$ cat src/rtl/sdram_phy_lite.sv
// Lite SDRAM PHY: registered command/write-data pads, read-beat tracking and capture.
// Optional read FIFO is enabled by defining SDRAM_PHY_RD_FIFO_EN.
module sdram_phy_lite #(
    parameter int unsigned CHIP_NUM   = 2,
    parameter int unsigned CHIP_DW    = 16,
    parameter int unsigned CAS_LAT    = 2,
    parameter int unsigned BURST_LEN  = 1,
    parameter int unsigned FIFO_DEPTH = 8,
    localparam int unsigned DW        = CHIP_NUM * CHIP_DW,
    localparam int unsigned NB        = DW / 8
) (
    input  logic          axi_clk,
    input  logic          axi_rstn,
    input  logic          ctl_sel_n,
    input  logic          ctl_ras_n,
    input  logic          ctl_cas_n,
    input  logic          ctl_we_n,
    input  logic          ctl_cke,
    input  logic [12:0]   ctl_addr,
    input  logic [1:0]    ctl_bank_addr,
    input  logic [NB-1:0] ctl_dqm,
    input  logic [DW-1:0] ctl_wr_data,
    input  logic [NB-1:0] ctl_dout_valid,
    output logic          sdram_sel_n,
    output logic          sdram_ras_n,
    output logic          sdram_cas_n,
    output logic          sdram_we_n,
    output logic          sdram_cke,
    output logic [12:0]   sdram_addr,
    output logic [1:0]    sdram_bank_addr,
    output logic [NB-1:0] sdram_dqm,
    output logic [DW-1:0] sdram_dq_o,
    output logic [NB-1:0] sdram_dq_oe,
    input  logic [DW-1:0] sdram_dq_i,
    output logic [DW-1:0] rd_data,
    output logic          rd_valid,
    input  logic          rd_ready,
    output logic          rd_ovf,
    input  logic          ovf_clr
);

    localparam int unsigned CW = $clog2(BURST_LEN + 1);

    logic          cmd_read_c;
    logic          cmd_stop_c;
    logic          beat_c;
    logic [CW-1:0] burst_cnt;
    logic [CAS_LAT:0] beat_sr;
    logic [DW-1:0] cap_data;
    logic          cap_valid;

    // Command decode on the sampled controller pins (active-low encodings).
    assign cmd_read_c = ~ctl_sel_n &  ctl_ras_n & ~ctl_cas_n &  ctl_we_n;
    assign cmd_stop_c = ~ctl_sel_n &  ctl_ras_n & ~ctl_we_n;
    assign beat_c     = (burst_cnt != '0);

    always_ff @(posedge axi_clk or negedge axi_rstn) begin
        if (!axi_rstn) begin
            sdram_sel_n     <= 1'b1;
            sdram_ras_n     <= 1'b1;
            sdram_cas_n     <= 1'b1;
            sdram_we_n      <= 1'b1;
            sdram_cke       <= 1'b0;
            sdram_addr      <= '0;
            sdram_bank_addr <= '0;
            sdram_dqm       <= '0;
            sdram_dq_o      <= '0;
            sdram_dq_oe     <= '0;
        end else begin
            sdram_sel_n     <= ctl_sel_n;
            sdram_ras_n     <= ctl_ras_n;
            sdram_cas_n     <= ctl_cas_n;
            sdram_we_n      <= ctl_we_n;
            sdram_cke       <= ctl_cke;
            sdram_addr      <= ctl_addr;
            sdram_bank_addr <= ctl_bank_addr;
            sdram_dqm       <= ctl_dqm;
            sdram_dq_o      <= ctl_wr_data;
            sdram_dq_oe     <= ctl_dout_valid;
        end
    end

    // Beat counter: the beat of the current cycle is always emitted, even when a
    // new READ reloads the counter, so an interrupting burst never drops a beat.
    always_ff @(posedge axi_clk or negedge axi_rstn) begin
        if (!axi_rstn) begin
            burst_cnt <= '0;
            beat_sr   <= '0;
            cap_data  <= '0;
            cap_valid <= 1'b0;
        end else begin
            if (cmd_read_c) begin
                burst_cnt <= CW'(BURST_LEN);
            end else if (cmd_stop_c) begin
                burst_cnt <= '0;
            end else if (beat_c) begin
                burst_cnt <= burst_cnt - CW'(1);
            end
            beat_sr   <= {beat_sr[CAS_LAT-1:0], beat_c};
            cap_valid <= beat_sr[CAS_LAT];
            if (beat_sr[CAS_LAT]) begin
                cap_data <= sdram_dq_i;
            end
        end
    end

`ifdef SDRAM_PHY_RD_FIFO_EN
    localparam int unsigned AW = $clog2(FIFO_DEPTH);

    logic [DW-1:0] mem [FIFO_DEPTH];
    logic [AW-1:0] wptr;
    logic [AW-1:0] rptr;
    logic [AW:0]   count;
    logic          pop_c;
    logic          full_c;
    logic          push_c;
    logic          drop_c;
    logic [AW:0]   count_next_c;
    logic [AW:0]   after_pop_c;
    logic [AW-1:0] rptr_next_c;

    assign pop_c        = rd_valid & rd_ready;
    assign full_c       = (count == (AW+1)'(FIFO_DEPTH));
    assign push_c       = cap_valid & (~full_c | pop_c);
    assign drop_c       = cap_valid & full_c & ~pop_c;
    assign after_pop_c  = count - (AW+1)'(pop_c);
    assign count_next_c = after_pop_c + (AW+1)'(push_c);
    assign rptr_next_c  = rptr + AW'(pop_c);

    always_ff @(posedge axi_clk) begin
        if (push_c) begin
            mem[wptr] <= cap_data;
        end
    end

    // rd_data mirrors the head entry; it keeps the last popped value when empty.
    always_ff @(posedge axi_clk or negedge axi_rstn) begin
        if (!axi_rstn) begin
            wptr     <= '0;
            rptr     <= '0;
            count    <= '0;
            rd_valid <= 1'b0;
            rd_data  <= '0;
            rd_ovf   <= 1'b0;
        end else begin
            if (push_c) begin
                wptr <= wptr + AW'(1);
            end
            rptr     <= rptr_next_c;
            count    <= count_next_c;
            rd_valid <= (count_next_c != '0);
            if (after_pop_c == '0) begin
                if (push_c) begin
                    rd_data <= cap_data;
                end
            end else begin
                rd_data <= mem[rptr_next_c];
            end
            if (drop_c) begin
                rd_ovf <= 1'b1;
            end else if (ovf_clr) begin
                rd_ovf <= 1'b0;
            end
        end
    end
`else
    logic unused_rd_ctl;

    assign unused_rd_ctl = ^{rd_ready, ovf_clr, FIFO_DEPTH[0]};
    assign rd_data       = cap_data;
    assign rd_valid      = cap_valid;
    assign rd_ovf        = 1'b0;
`endif

endmodule
$ cat config.mk
export PLATFORM = asap7
export DESIGN_NAME = sdram_phy_lite
export DESIGN_NICKNAME = d
export VERILOG_FILES = /design/src/rtl/sdram_phy_lite.sv
export SDC_FILE = /design/constraint.sdc
export NUM_CORES = 1
export LEC_CHECK = 0
export ABC_AREA = 1
export CORE_ASPECT_RATIO = 1.75
export CORE_MARGIN = 2
export CORE_UTILIZATION = 28
export CORNER = TC
export CTS_BUF_LIST = BUFx8_ASAP7_75t_R
export DETAILED_ROUTE_END_ITERATION = 16
export DONT_BUFFER_PORTS = 1
export GPL_ROUTABILITY_DRIVEN = 0
export PLACE_DENSITY_LB_ADDON = 0.3
export RECOVER_POWER = 25
export SKIP_LAST_GASP = 1
export SLEW_MARGIN = 20
export SYNTH_ARGS = -nofsm -noshare
export SYNTH_HDL_FRONTEND = slang
export SYNTH_SLANG_ARGS = --single-unit
$ cat constraint.sdc
# times in ps, capacitances in fF
create_clock -name axi_clk -period 310 [get_ports axi_clk]
set_input_delay 15.5 -clock axi_clk [delete_from_list [all_inputs] [get_ports axi_clk]]
set_output_delay 15.5 -clock axi_clk [all_outputs]
set_load 0.5 [all_outputs]
# After elaboration in Yosys (flattened, before gate mapping)
# Index checks and enable logic that the tools add are counted.
# classes
add_sub_neg	1
mux	3
n_bitwise	7
# op_table
op	n
1-bit AND	4
1-bit 2-to-1 mux	3
1-bit NOT	3
1-bit subtractor, second input constant	1
# totals
wordCells	25
input_bits	96
out_inout_bits	94
ff_bits	97

# Longest topological paths before layout
# Gate-level depths: netlist (run 1).
# logic_depth
word_depth	5
depth_mapped	4

# Worst setup path after synthesis (run 1)
# OpenSTA, ideal clock, no wires.
# synth_timing
path_type	reg-to-reg
start	reg beat_sr[2]
end	reg cap_data[10] (netlist: rd_data[10])
path_stages_with_launch	5
t_arrival_ps	145.2
period_less_slack_ps	164.1
required_time_ps	291.1
setup_slack_ps	145.9
cell_sequence	DFFASRHQNx1 BUFx12f BUFx12f AND2x4 NOR2x2
# synth_rtl
element	line	source
start, declared	48	logic [CAS_LAT:0] beat_sr;
start signal, assigned	99	beat_sr <= {beat_sr[CAS_LAT-1:0], beat_c};
end signal, assigned	102	cap_data <= sdram_dq_i;
end, declared	49	logic [DW-1:0] cap_data;

==> flow_metrics.py, run 1 <==
metrics = {
    "drt": {
        "drt-total-wl_um": 1380,
        "ant_nets": 0,
        "drt_pass1_iterations": 4,
        "vias": 3689,
        "drc": 0,
        "wire_per_inst_um": 1.74,
        "via_per_inst": 4.67,
        "drtIter0Drc": 49,
    },
    "synth": {
        "synth_cell_types": 12,
        "yosysWarnings": 1,
        "yosysSeqAreaShare": 0.676,
        "synth_top_area_cell": "DFFASRHQNx1",
        "avgSynthCellArea_um2": 0.178,
        "netlist_instances": 305,
        "yosys_register_bits": 97,
        "synth_area_leaders": "DFFASRHQNx1 68%, INVx1 8.0%, NOR2x2 7.5%, NOR2x1 6.0%, AND2x4 5.4%",
        "yosysTopAreaCellShare": 0.676,
        "mappedNetlistArea_um2": 54.4,
    },
    "pwr": {
        "leakage_nw": 52.4,
        "ir_drop_uv": 3400,
        "power_w": 0.000781,
        "powerDensity_nw_per_um2": 9560,
    },
    "cts": {
        "cts_hold_buf": 111,
        "path_clk_slew_ps": 20,
        "clk_path_buf_depth": 2,
        "cts_tree": "done",
        "cts.sinks": 97,
        "cts_root_buf": "BUFx8",
        "h-tree-depth": 3,
        "insertion_delay_ps": 56,
        "cts_buffers": 9,
        "post-cts-setup-buffers": 0,
    },
    "critical_path": {
        "cp_num_buf_inv": 3,
        "critPathLaunch": "beat_sr[2]",
        "end_kind": "register",
        "crit_slowest_cell": "DFFASRHQNx1",
        "cp.required_ps": 348,
        "path_cells": "BUFx6f, NOR2x1, BUFx2, NOR2x2, BUFx2",
        "cp_slowest_stage_delay_ps": 65,
        "worstPathArrival_ps": 271,
        "cp_top_family": "buffers and inverters",
        "worst-r2r-cell-count": 5,
        "path_max_fanout": 49,
        "critical_path_depth": 5,
        "cpMostUsedCell": "BUFx2",
        "r2r-start": "beat_sr[2]",
        "cp-start-kind": "register",
        "path_class": "register to register",
    },
    "final_layout": {
        "syn_to_final_growth_pct": 50.2,
        "antenna_cells": 0,
        "drive_above_1_share": 0.491,
        "final_cell_mix": "244 x BUFx2, 100 x INVx1, 97 x DFFASRHQNx1, 97 x TIEHIx1, 37 x NOR2x1",
        "final_common_cell": "BUFx2",
        "num-fill-cells": 845,
        "num-nets-final": 748,
    },
    "timing": {
        "finalCriticalPeriod_ps": 233,
        "setup_tns_ps": 0,
        "hold_violations": 73,
        "drv_slew": 0,
        "finalCritPeriodShare": 0.751,
        "fin_worst_skew_ps": 4.07,
        "rsz0062_at_grt": "no",
        "slew_headroom": 0.360,
        "timing.fmax_mhz": 4290,
        "worst_pin_slew_ps": 205,
        "finalSetupViolations": 0,
        "worst_hold_slack_ps": -34.3,
    },
    "floorplanning": {
        "start_util": 0.287,
        "ios": 190,
        "row_count": 67,
        "die_w_um": 14.5,
        "core-area_um2": 190,
        "dieArea_um2": 326,
        "die_h_um": 22.4,
    },
    "worst_hold_path": {
        "whs_path_depth": 2,
        "hp-start": "sdram_dq_i[11]",
        "hp-class": "input port to register",
    },
    "global_routing": {
        "track_usage": 0.0465,
        "busiest_layer": "M3",
        "grt_max_degree": 58,
        "grt_pass1_vias": 3361,
        "grt_use_m3": 0.0925,
        "grt_pass1_wl_um": 1850,
        "m2_usage": 0.0711,
        "gr-total-overflow": 0,
        "use_m4": 0.0309,
    },
    "run_status": {
        "status": "finished, violations left",
        "violations": "negative hold slack",
    },
    "flow_run": {
        "drv_cap": 0,
    },
    "place": {
        "place_hpwl_um": 967,
        "portBuffers": 0,
    },
}
report_power, final:
group	internal [W]	total (W)	switching, W
Sequential	0.000345	0.000365	0.0000199
Combinational	0.0000970	0.000173	0.0000756
Clock	0.000109	0.000243	0.000133
registers in the layout, summed over array words and instances, names as in the netlist, 2 cells and up:
register / flops
sdram_dq_oe: 4
sdram_dq_o: 32
sdram_addr: 13
rd_data: 32
beat_sr: 3
sdram_dqm: 4
sdram_bank_addr: 2
through the flow:
step | setup slack, ps | hold slack (ps) | util | area (µm²) | instances
floorplan | 146 | -11.2 | - | 58.6 | 401
global placement | 115 | -2.89 | 0.322 | 61.0 | 529
detailed placement | 114 | -3.12 | 0.322 | 61.0 | 529
CTS | 84.1 | -43.7 | 0.377 | 71.5 | 655
global route | 72.0 | -37.0 | 0.431 | 81.7 | 790
finish | 77.1 | -34.3 | 0.431 | 81.7 | 790
metal layers:
layer | vias to the layer above | wire [µm]
M1 | 1404 | -
M2 | 1920 | 369
M5 | 0 | 154
M7 | - | 0
M4 | 115 | 181
M3 | 250 | 671
M6 | 0 | 0
cell usage after synthesis:
cell         count
AND2x2          12
NOR2x2          28
AND2x4          20
BUFx2            1
BUFx12f          6
INVx1           99
TIELOx1          1
BUFx3            1
NAND2x1          2
DFFASRHQNx1     97
TIEHIx1          1
NOR2x1          37
worst paths after layout:
path                             endpoint  slack [ps]
max in group asynchronous     rd_data[12]          95
max                            rd_data[2]          77
min in group asynchronous  sdram_dq_o[24]          41
min reg2reg                    beat_sr[0]          46
min                           rd_data[11]         -34
max reg2reg                    rd_data[2]          77
cell type report:
| type | count | area (µm²) | share of cell area |
|---|---|---|---|
| multi-input combinational | 99 | 11.5 | 0.140 |
| sequential | 97 | 36.8 | 0.450 |
| timing repair buffer | 248 | 18.6 | 0.228 |
| clock buffer | 9 | 1.57 | 0.0193 |
| inverter | 99 | 4.33 | 0.0530 |
| tie | 98 | 4.29 | 0.0525 |
| clock inverter | 6 | 0.744 | 0.00910 |
| tap | 134 | 3.91 | 0.0478 |
logic make-up (layout without fill, tap and decap cells):
| group | count (synthesis) | count (layout) | synth area share |
|---|---|---|---|
| other | 2 | 98 | 0.00161 |
| buffers and inverters | 107 | 362 | 0.112 |
| DFF | 97 | 97 | 0.676 |
| and+or+nand+nor | 99 | 99 | 0.211 |
Power figures use the tool's default switching activity.
==> run 2: changes to the inputs <==
--- a/config.mk
+++ b/config.mk
@@ -5,7 +5,7 @@
 export SDC_FILE = /design/constraint.sdc
 export NUM_CORES = 1
 export LEC_CHECK = 0
-export ABC_AREA = 1
+export ABC_AREA = 0
 export CORE_ASPECT_RATIO = 1.75
 export CORE_MARGIN = 2
 export CORE_UTILIZATION = 28
==> constraint.sdc (replaced) <==
# times in ps, capacitances in fF
create_clock -name axi_clk -period 220 [get_ports axi_clk]
set_input_delay 11 -clock axi_clk [delete_from_list [all_inputs] [get_ports axi_clk]]
set_output_delay 11 -clock axi_clk [all_outputs]
set_load 0.5 [all_outputs]
==> run 2 against run 1 <==
The flow still finishes with violations (negative hold slack). Die area fell by 8.9%. Final cell count fell by 8.0%. Wire length rose by 1.6%. Cell area fell by 9.2%. First-iteration DRC count rose by 4.1%. Flip-flop and latch count did not move. Area after synthesis fell by 11%. Critical path depth fell by 1. Sequential power rose by 32%. Critical path type unchanged. Critical endpoint is now rd_data[22]. Largest power group unchanged.
==> flow_metrics.py, run 2 <==
metrics = {
    "critical_path": {
        "crit_slowest_cell": "DFFASRHQNx1",
        "cp-endpoint": "rd_data[22]",
        "end_kind": "register",
        "r2r_setup_slack_ps": 19,
        "critical_path_depth": 4,
        "cp.required_ps": 257,
        "path_class": "register to register",
        "path_cells": "BUFx6f, INVx4, AO21x2, BUFx2",
        "cp_num_buf_inv": 3,
        "worstPathArrival_ps": 239,
        "cp_slowest_stage_delay_ps": 65,
        "r2r-start": "beat_sr[2]",
        "critPathLaunch": "beat_sr[2]",
        "cp_top_family": "buffers and inverters",
        "cp-start-kind": "register",
        "reg2reg_to": "rd_data[22]",
        "path_max_fanout": 33,
        "worst-r2r-cell-count": 4,
    },
    "floorplanning": {
        "start_util": 0.288,
        "die_w_um": 13.9,
        "ios": 190,
        "row_count": 63,
        "core-area_um2": 167,
        "die_h_um": 21.4,
        "dieArea_um2": 297,
    },
    "synth": {
        "mappedNetlistArea_um2": 48.2,
        "synth_most_common_cell": "INVx1",
        "yosysWarnings": 1,
        "yosysTopAreaCellShare": 0.763,
        "synth_cell_types": 13,
        "async_reset_ff_frac": 1.00,
        "avgSynthCellArea_um2": 0.178,
        "synth_area_leaders": "DFFASRHQNx1 76%, INVx1 8.9%, AO21x2 6.4%, AND2x2 5.8%, BUFx6f 0.91%",
        "netlist_instances": 270,
        "yosys_register_bits": 97,
        "synth_top_area_cell": "DFFASRHQNx1",
        "ys.flop_type": "DFFASRHQNx1",
        "synthTopCellsByCount": "98 x INVx1, 97 x DFFASRHQNx1, 32 x AND2x2, 30 x AO21x2, 3 x BUFx6f",
        "yosysSeqAreaShare": 0.763,
    },
    "drt": {
        "via_per_inst": 4.91,
        "ant_nets": 0,
        "drt-total-wl_um": 1400,
        "wire_per_inst_um": 1.92,
        "drc": 0,
        "drt_pass1_iterations": 4,
        "vias": 3567,
        "drtIter0Drc": 51,
    },
    "global_routing": {
        "grt_pass1_wl_um": 1830,
        "grt_max_degree": 69,
        "track_usage": 0.0513,
        "gr-total-overflow": 0,
        "grt_pass1_vias": 3223,
    },
    "timing": {
        "finalCritPeriodShare": 0.914,
        "slew_headroom": 0.527,
        "hold_violations": 92,
        "drv_slew": 0,
        "setup_tns_ps": 0,
        "rsz0062_at_grt": "no",
        "timing.fmax_mhz": 4970,
        "worst_hold_slack_ps": -38.5,
        "fin_worst_skew_ps": 3.47,
        "finalSetupViolations": 0,
        "worst_pin_slew_ps": 151,
        "finalCriticalPeriod_ps": 201,
    },
    "final_layout": {
        "final_cell_area_um2": 74.2,
        "syn_to_final_growth_pct": 54.0,
        "drive_above_1_share": 0.506,
        "num-nets-final": 692,
        "register_area_um2": 36.8,
        "multi_input_area_um2": 6.14,
        "antenna_cells": 0,
        "final_common_cell": "BUFx2",
        "postLayoutCoreUtil": 0.444,
        "num-fill-cells": 754,
        "reg_top3": "rd_data (32), sdram_dq_o (32), sdram_addr (13)",
        "fin_cells": 727,
        "final_cell_mix": "223 x BUFx2, 99 x INVx1, 97 x DFFASRHQNx1, 97 x TIEHIx1, 32 x AND2x2",
    },
    "cts": {
        "cts_root_buf": "BUFx8",
        "cts_buffers": 9,
        "path_clk_slew_ps": 19,
        "cts_tree": "done",
        "cts_hold_buf": 102,
        "post-cts-setup-buffers": 0,
        "cts.sinks": 97,
        "insertion_delay_ps": 55,
        "h-tree-depth": 3,
        "clk_path_buf_depth": 2,
    },
    "flow_run": {
        "drv_cap": 0,
    },
    "place": {
        "placedCellCount": 487,
        "postPlaceCellArea_um2": 55.5,
        "place_hpwl_um": 966,
        "portBuffers": 0,
    },
    "run_status": {
        "status": "finished, violations left",
        "violations": "negative hold slack",
    },
    "pwr": {
        "leakage_nw": 45.2,
        "powerDensity_nw_per_um2": 14200,
        "power_w": 0.00106,
        "ir_drop_uv": 6270,
    },
    "worst_hold_path": {
        "hp-class": "input port to register",
    },
}
run 2: changes by cell type after synthesis, sizes merged:
cell | before | now
NAND2 | 2 | 0
BUF | 8 | 7
NOR2 | 65 | 0
AO21 | 0 | 32
AND4 | 0 | 1
run 2: worst min path at each step:
stage                               start             end  slack, ps  cells after the start
after floorplan                  axi_rstn     sdram_cas_n        -16                      0
after global placement           axi_rstn     rd_data[14]         -7                      0
after detailed placement         axi_rstn     rd_data[11]         -8                      0
after CTS                 ctl_wr_data[13]  sdram_dq_o[13]        -47                      1
after global routing       sdram_dq_i[17]     rd_data[17]        -43                      1
final                      sdram_dq_i[17]     rd_data[17]        -38                      1
run 2: stage by stage:
stage	hold slack [ps]	setup slack (ps)
after CTS	-46.8	17.1
after floorplan	-15.7	48.6
after detailed placement	-7.79	37.3
final	-38.5	18.8
after global routing	-42.8	6.19
after global placement	-7.24	38.0
run 2: area by class of cell:
cell class / count / area share
timing repair buffer: 226 / 0.225
sequential: 97 / 0.496
multi-input combinational: 65 / 0.0827
clock inverter: 5 / 0.00491
tie: 98 / 0.0578
clock buffer: 11 / 0.0259
tap: 126 / 0.0495
inverter: 99 / 0.0590
run 2: cell families after synthesis:
| logic type | share of synthesized area |
|---|---|
| simple gates | 0.0602 |
| flops | 0.763 |
| other cells | 0.00182 |
| buf+inv | 0.107 |
| compound gates | 0.0672 |
run 2: per-layer routing:
metal / vias to the layer above / wire length (µm) / GRT usage
M6: 2 / 0 / 0
M3: 290 / 685 / 0.106
M7: - / 0 / 0
M4: 147 / 196 / 0.0350
M1: 1293 / - / -
M2: 1833 / 323 / 0.0657
M5: 2 / 193 / 0.0480
run 2: worst reg2reg max path, stage delays in order, from the launching register on:
cell and delay [ps]:
DFFASRHQNx1 65, BUFx6f 31, INVx4 35, AO21x2 34
BUFx2 17
run 2: where the power goes:
group / switching, W / total, W / internal (W)
registers: 0.0000144 / 0.000482 / 0.000467
logic: 0.0000922 / 0.000221 / 0.000129
clock network: 0.000175 / 0.000353 / 0.000178
total: 0.000281 / 0.00106 / 0.000774
==> run 3: changes to the inputs <==
--- a/config.mk
+++ b/config.mk
@@ -14,7 +14,7 @@
 export DETAILED_ROUTE_END_ITERATION = 16
 export DONT_BUFFER_PORTS = 1
 export GPL_ROUTABILITY_DRIVEN = 0
-export PLACE_DENSITY_LB_ADDON = 0.3
+export PLACE_DENSITY = 0.48
 export RECOVER_POWER = 25
 export SKIP_LAST_GASP = 1
 export SLEW_MARGIN = 20
==> run 3 against run 2 <==
The run ends with negative hold slack, max-slew violations unresolved. Clock-buffer cell count fell by 2. Utilization fell by 0.32 points. Via count fell by 1.1%. Sequential share of layout area rose by 0.36 points. First-iteration DRC count rose by 25%. Clock skew fell by 0.83 ps. Flip-flop and latch count did not move. Worst hold slack barely moved. Critical endpoint unchanged. Die area did not move. Maximum frequency rose by 0.41%.
==> flow_metrics.py, run 3 (same netlist as run 2, synthesis figures left out) <==
metrics = {
    "run_status": {
        "status": "finished, violations left",
        "violations": "negative hold slack, max-slew violations",
    },
    "timing": {
        "drv_slew": 94,
        "finalCritPeriodShare": 0.911,
        "worst_hold_slack_ps": -38.4,
        "fin_worst_skew_ps": 2.65,
        "setup_tns_ps": 0,
        "rsz0062_at_grt": "no",
        "worst_pin_slew_ps": 412,
        "hold_violations": 92,
        "slew_headroom": -0.288,
        "timing.fmax_mhz": 4990,
        "finalSetupViolations": 0,
        "finalCriticalPeriod_ps": 200,
    },
    "cts": {
        "cts_hold_buf": 101,
        "clk_path_buf_depth": 2,
        "cts.sinks": 97,
        "post-cts-setup-buffers": 0,
        "cts_tree": "done",
        "path_clk_slew_ps": 18,
        "cts_buffers": 9,
        "h-tree-depth": 3,
        "cts_root_buf": "BUFx8",
        "insertion_delay_ps": 54,
    },
    "pwr": {
        "powerDensity_nw_per_um2": 13800,
        "ir_drop_uv": 6740,
        "leakage_nw": 44.3,
        "power_w": 0.00102,
    },
    "final_layout": {
        "reg_top3": "rd_data (32), sdram_dq_o (32), sdram_addr (13)",
        "final_cell_area_um2": 73.7,
        "fin_cells": 726,
        "final_common_cell": "BUFx2",
        "final_cell_mix": "222 x BUFx2, 102 x INVx1, 97 x DFFASRHQNx1, 97 x TIEHIx1, 32 x AND2x2",
        "syn_to_final_growth_pct": 52.9,
        "num-fill-cells": 761,
        "drive_above_1_share": 0.500,
        "antenna_cells": 0,
        "num-nets-final": 691,
    },
    "place": {
        "postPlaceCellArea_um2": 55.4,
        "place_hpwl_um": 976,
        "placedCellCount": 487,
        "portBuffers": 0,
    },
    "global_routing": {
        "grt_pass1_vias": 3050,
        "grt_max_degree": 94,
        "grt_pass1_wl_um": 1830,
        "gr-total-overflow": 0,
        "track_usage": 0.0513,
    },
    "drt": {
        "drt-total-wl_um": 1400,
        "vias": 3527,
        "drt_pass1_iterations": 4,
        "drc": 0,
        "drtIter0Drc": 64,
        "route.m3.wl_um": 734,
        "via_per_inst": 4.86,
        "wl_m4_um": 145,
        "wl_m2_um": 336,
        "ant_nets": 0,
        "wire_per_inst_um": 1.92,
    },
    "critical_path": {
        "end_kind": "register",
        "path_max_fanout": 20,
        "worstPathArrival_ps": 250,
        "cp.required_ps": 270,
        "path_class": "register to register",
        "cp-start-kind": "register",
    },
    "floorplanning": {
        "row_count": 63,
        "die_h_um": 21.4,
        "core-area_um2": 167,
        "dieArea_um2": 297,
        "ios": 190,
        "start_util": 0.288,
        "die_w_um": 13.9,
    },
    "worst_hold_path": {
        "hp-class": "input port to register",
    },
    "flow_run": {
        "drv_cap": 0,
    },
}
run 3: per-layer routing:
metal / GRT usage / up-vias
M1: - / 1291
M2: 0.0693 / 1837
M3: 0.109 / 250
M4: 0.0284 / 141
M5: 0.0452 / 4
M6: 0 / 4
M7: 0 / -
run 3: critical path, stage by stage, from the launching register on:
cell and delay, ps:
DFFASRHQNx1 75, BUFx3 43, AND2x2 30, AO21x2 24
BUFx2 19
run 3: through the flow:
step / worst slack, ps / util
3_5_place_dp: 40.4 / 0.332
2_1_floorplan: 48.6 / -
6_report: 19.7 / 0.441
3_3_place_gp: 40.9 / 0.332
4_1_cts: 20.8 / 0.388
5_1_grt: 14.3 / 0.441
run 3: final timing paths:
kind                                from       endpoint  slack [ps]  depth (start not counted)
hold / removal             sdram_dq_i[1]     rd_data[1]         -38                          1
setup / recovery              beat_sr[2]    rd_data[22]          20                          4
max in group asynchronous       axi_rstn  sdram_dq_o[0]          25                          5
setup reg to reg              beat_sr[2]    rd_data[22]          20                          4
hold reg to reg               beat_sr[1]     beat_sr[2]          45                          1
min in group asynchronous       axi_rstn    sdram_ras_n          26                          5
run 3: cell type report:
class | count | area (µm²) | area share
well taps | 126 | 3.67 | 0.0499
multi-input cells | 65 | 6.14 | 0.0833
clock inverters | 7 | 0.379 | 0.00515
clock buffers | 9 | 1.57 | 0.0214
inverters | 99 | 4.37 | 0.0594
repair buffers | 225 | 16.5 | 0.223
tie cells | 98 | 4.29 | 0.0582
flip-flops and latches | 97 | 36.8 | 0.499
run 3: report_power, final:
part           internal (W)  switching, W  leakage [nW]  total [W]
logic              0.000127     0.0000919          24.9   0.000219
registers          0.000469     0.0000143          16.9   0.000483
clock network      0.000147      0.000168          2.46   0.000315
total              0.000743      0.000274          44.3    0.00102
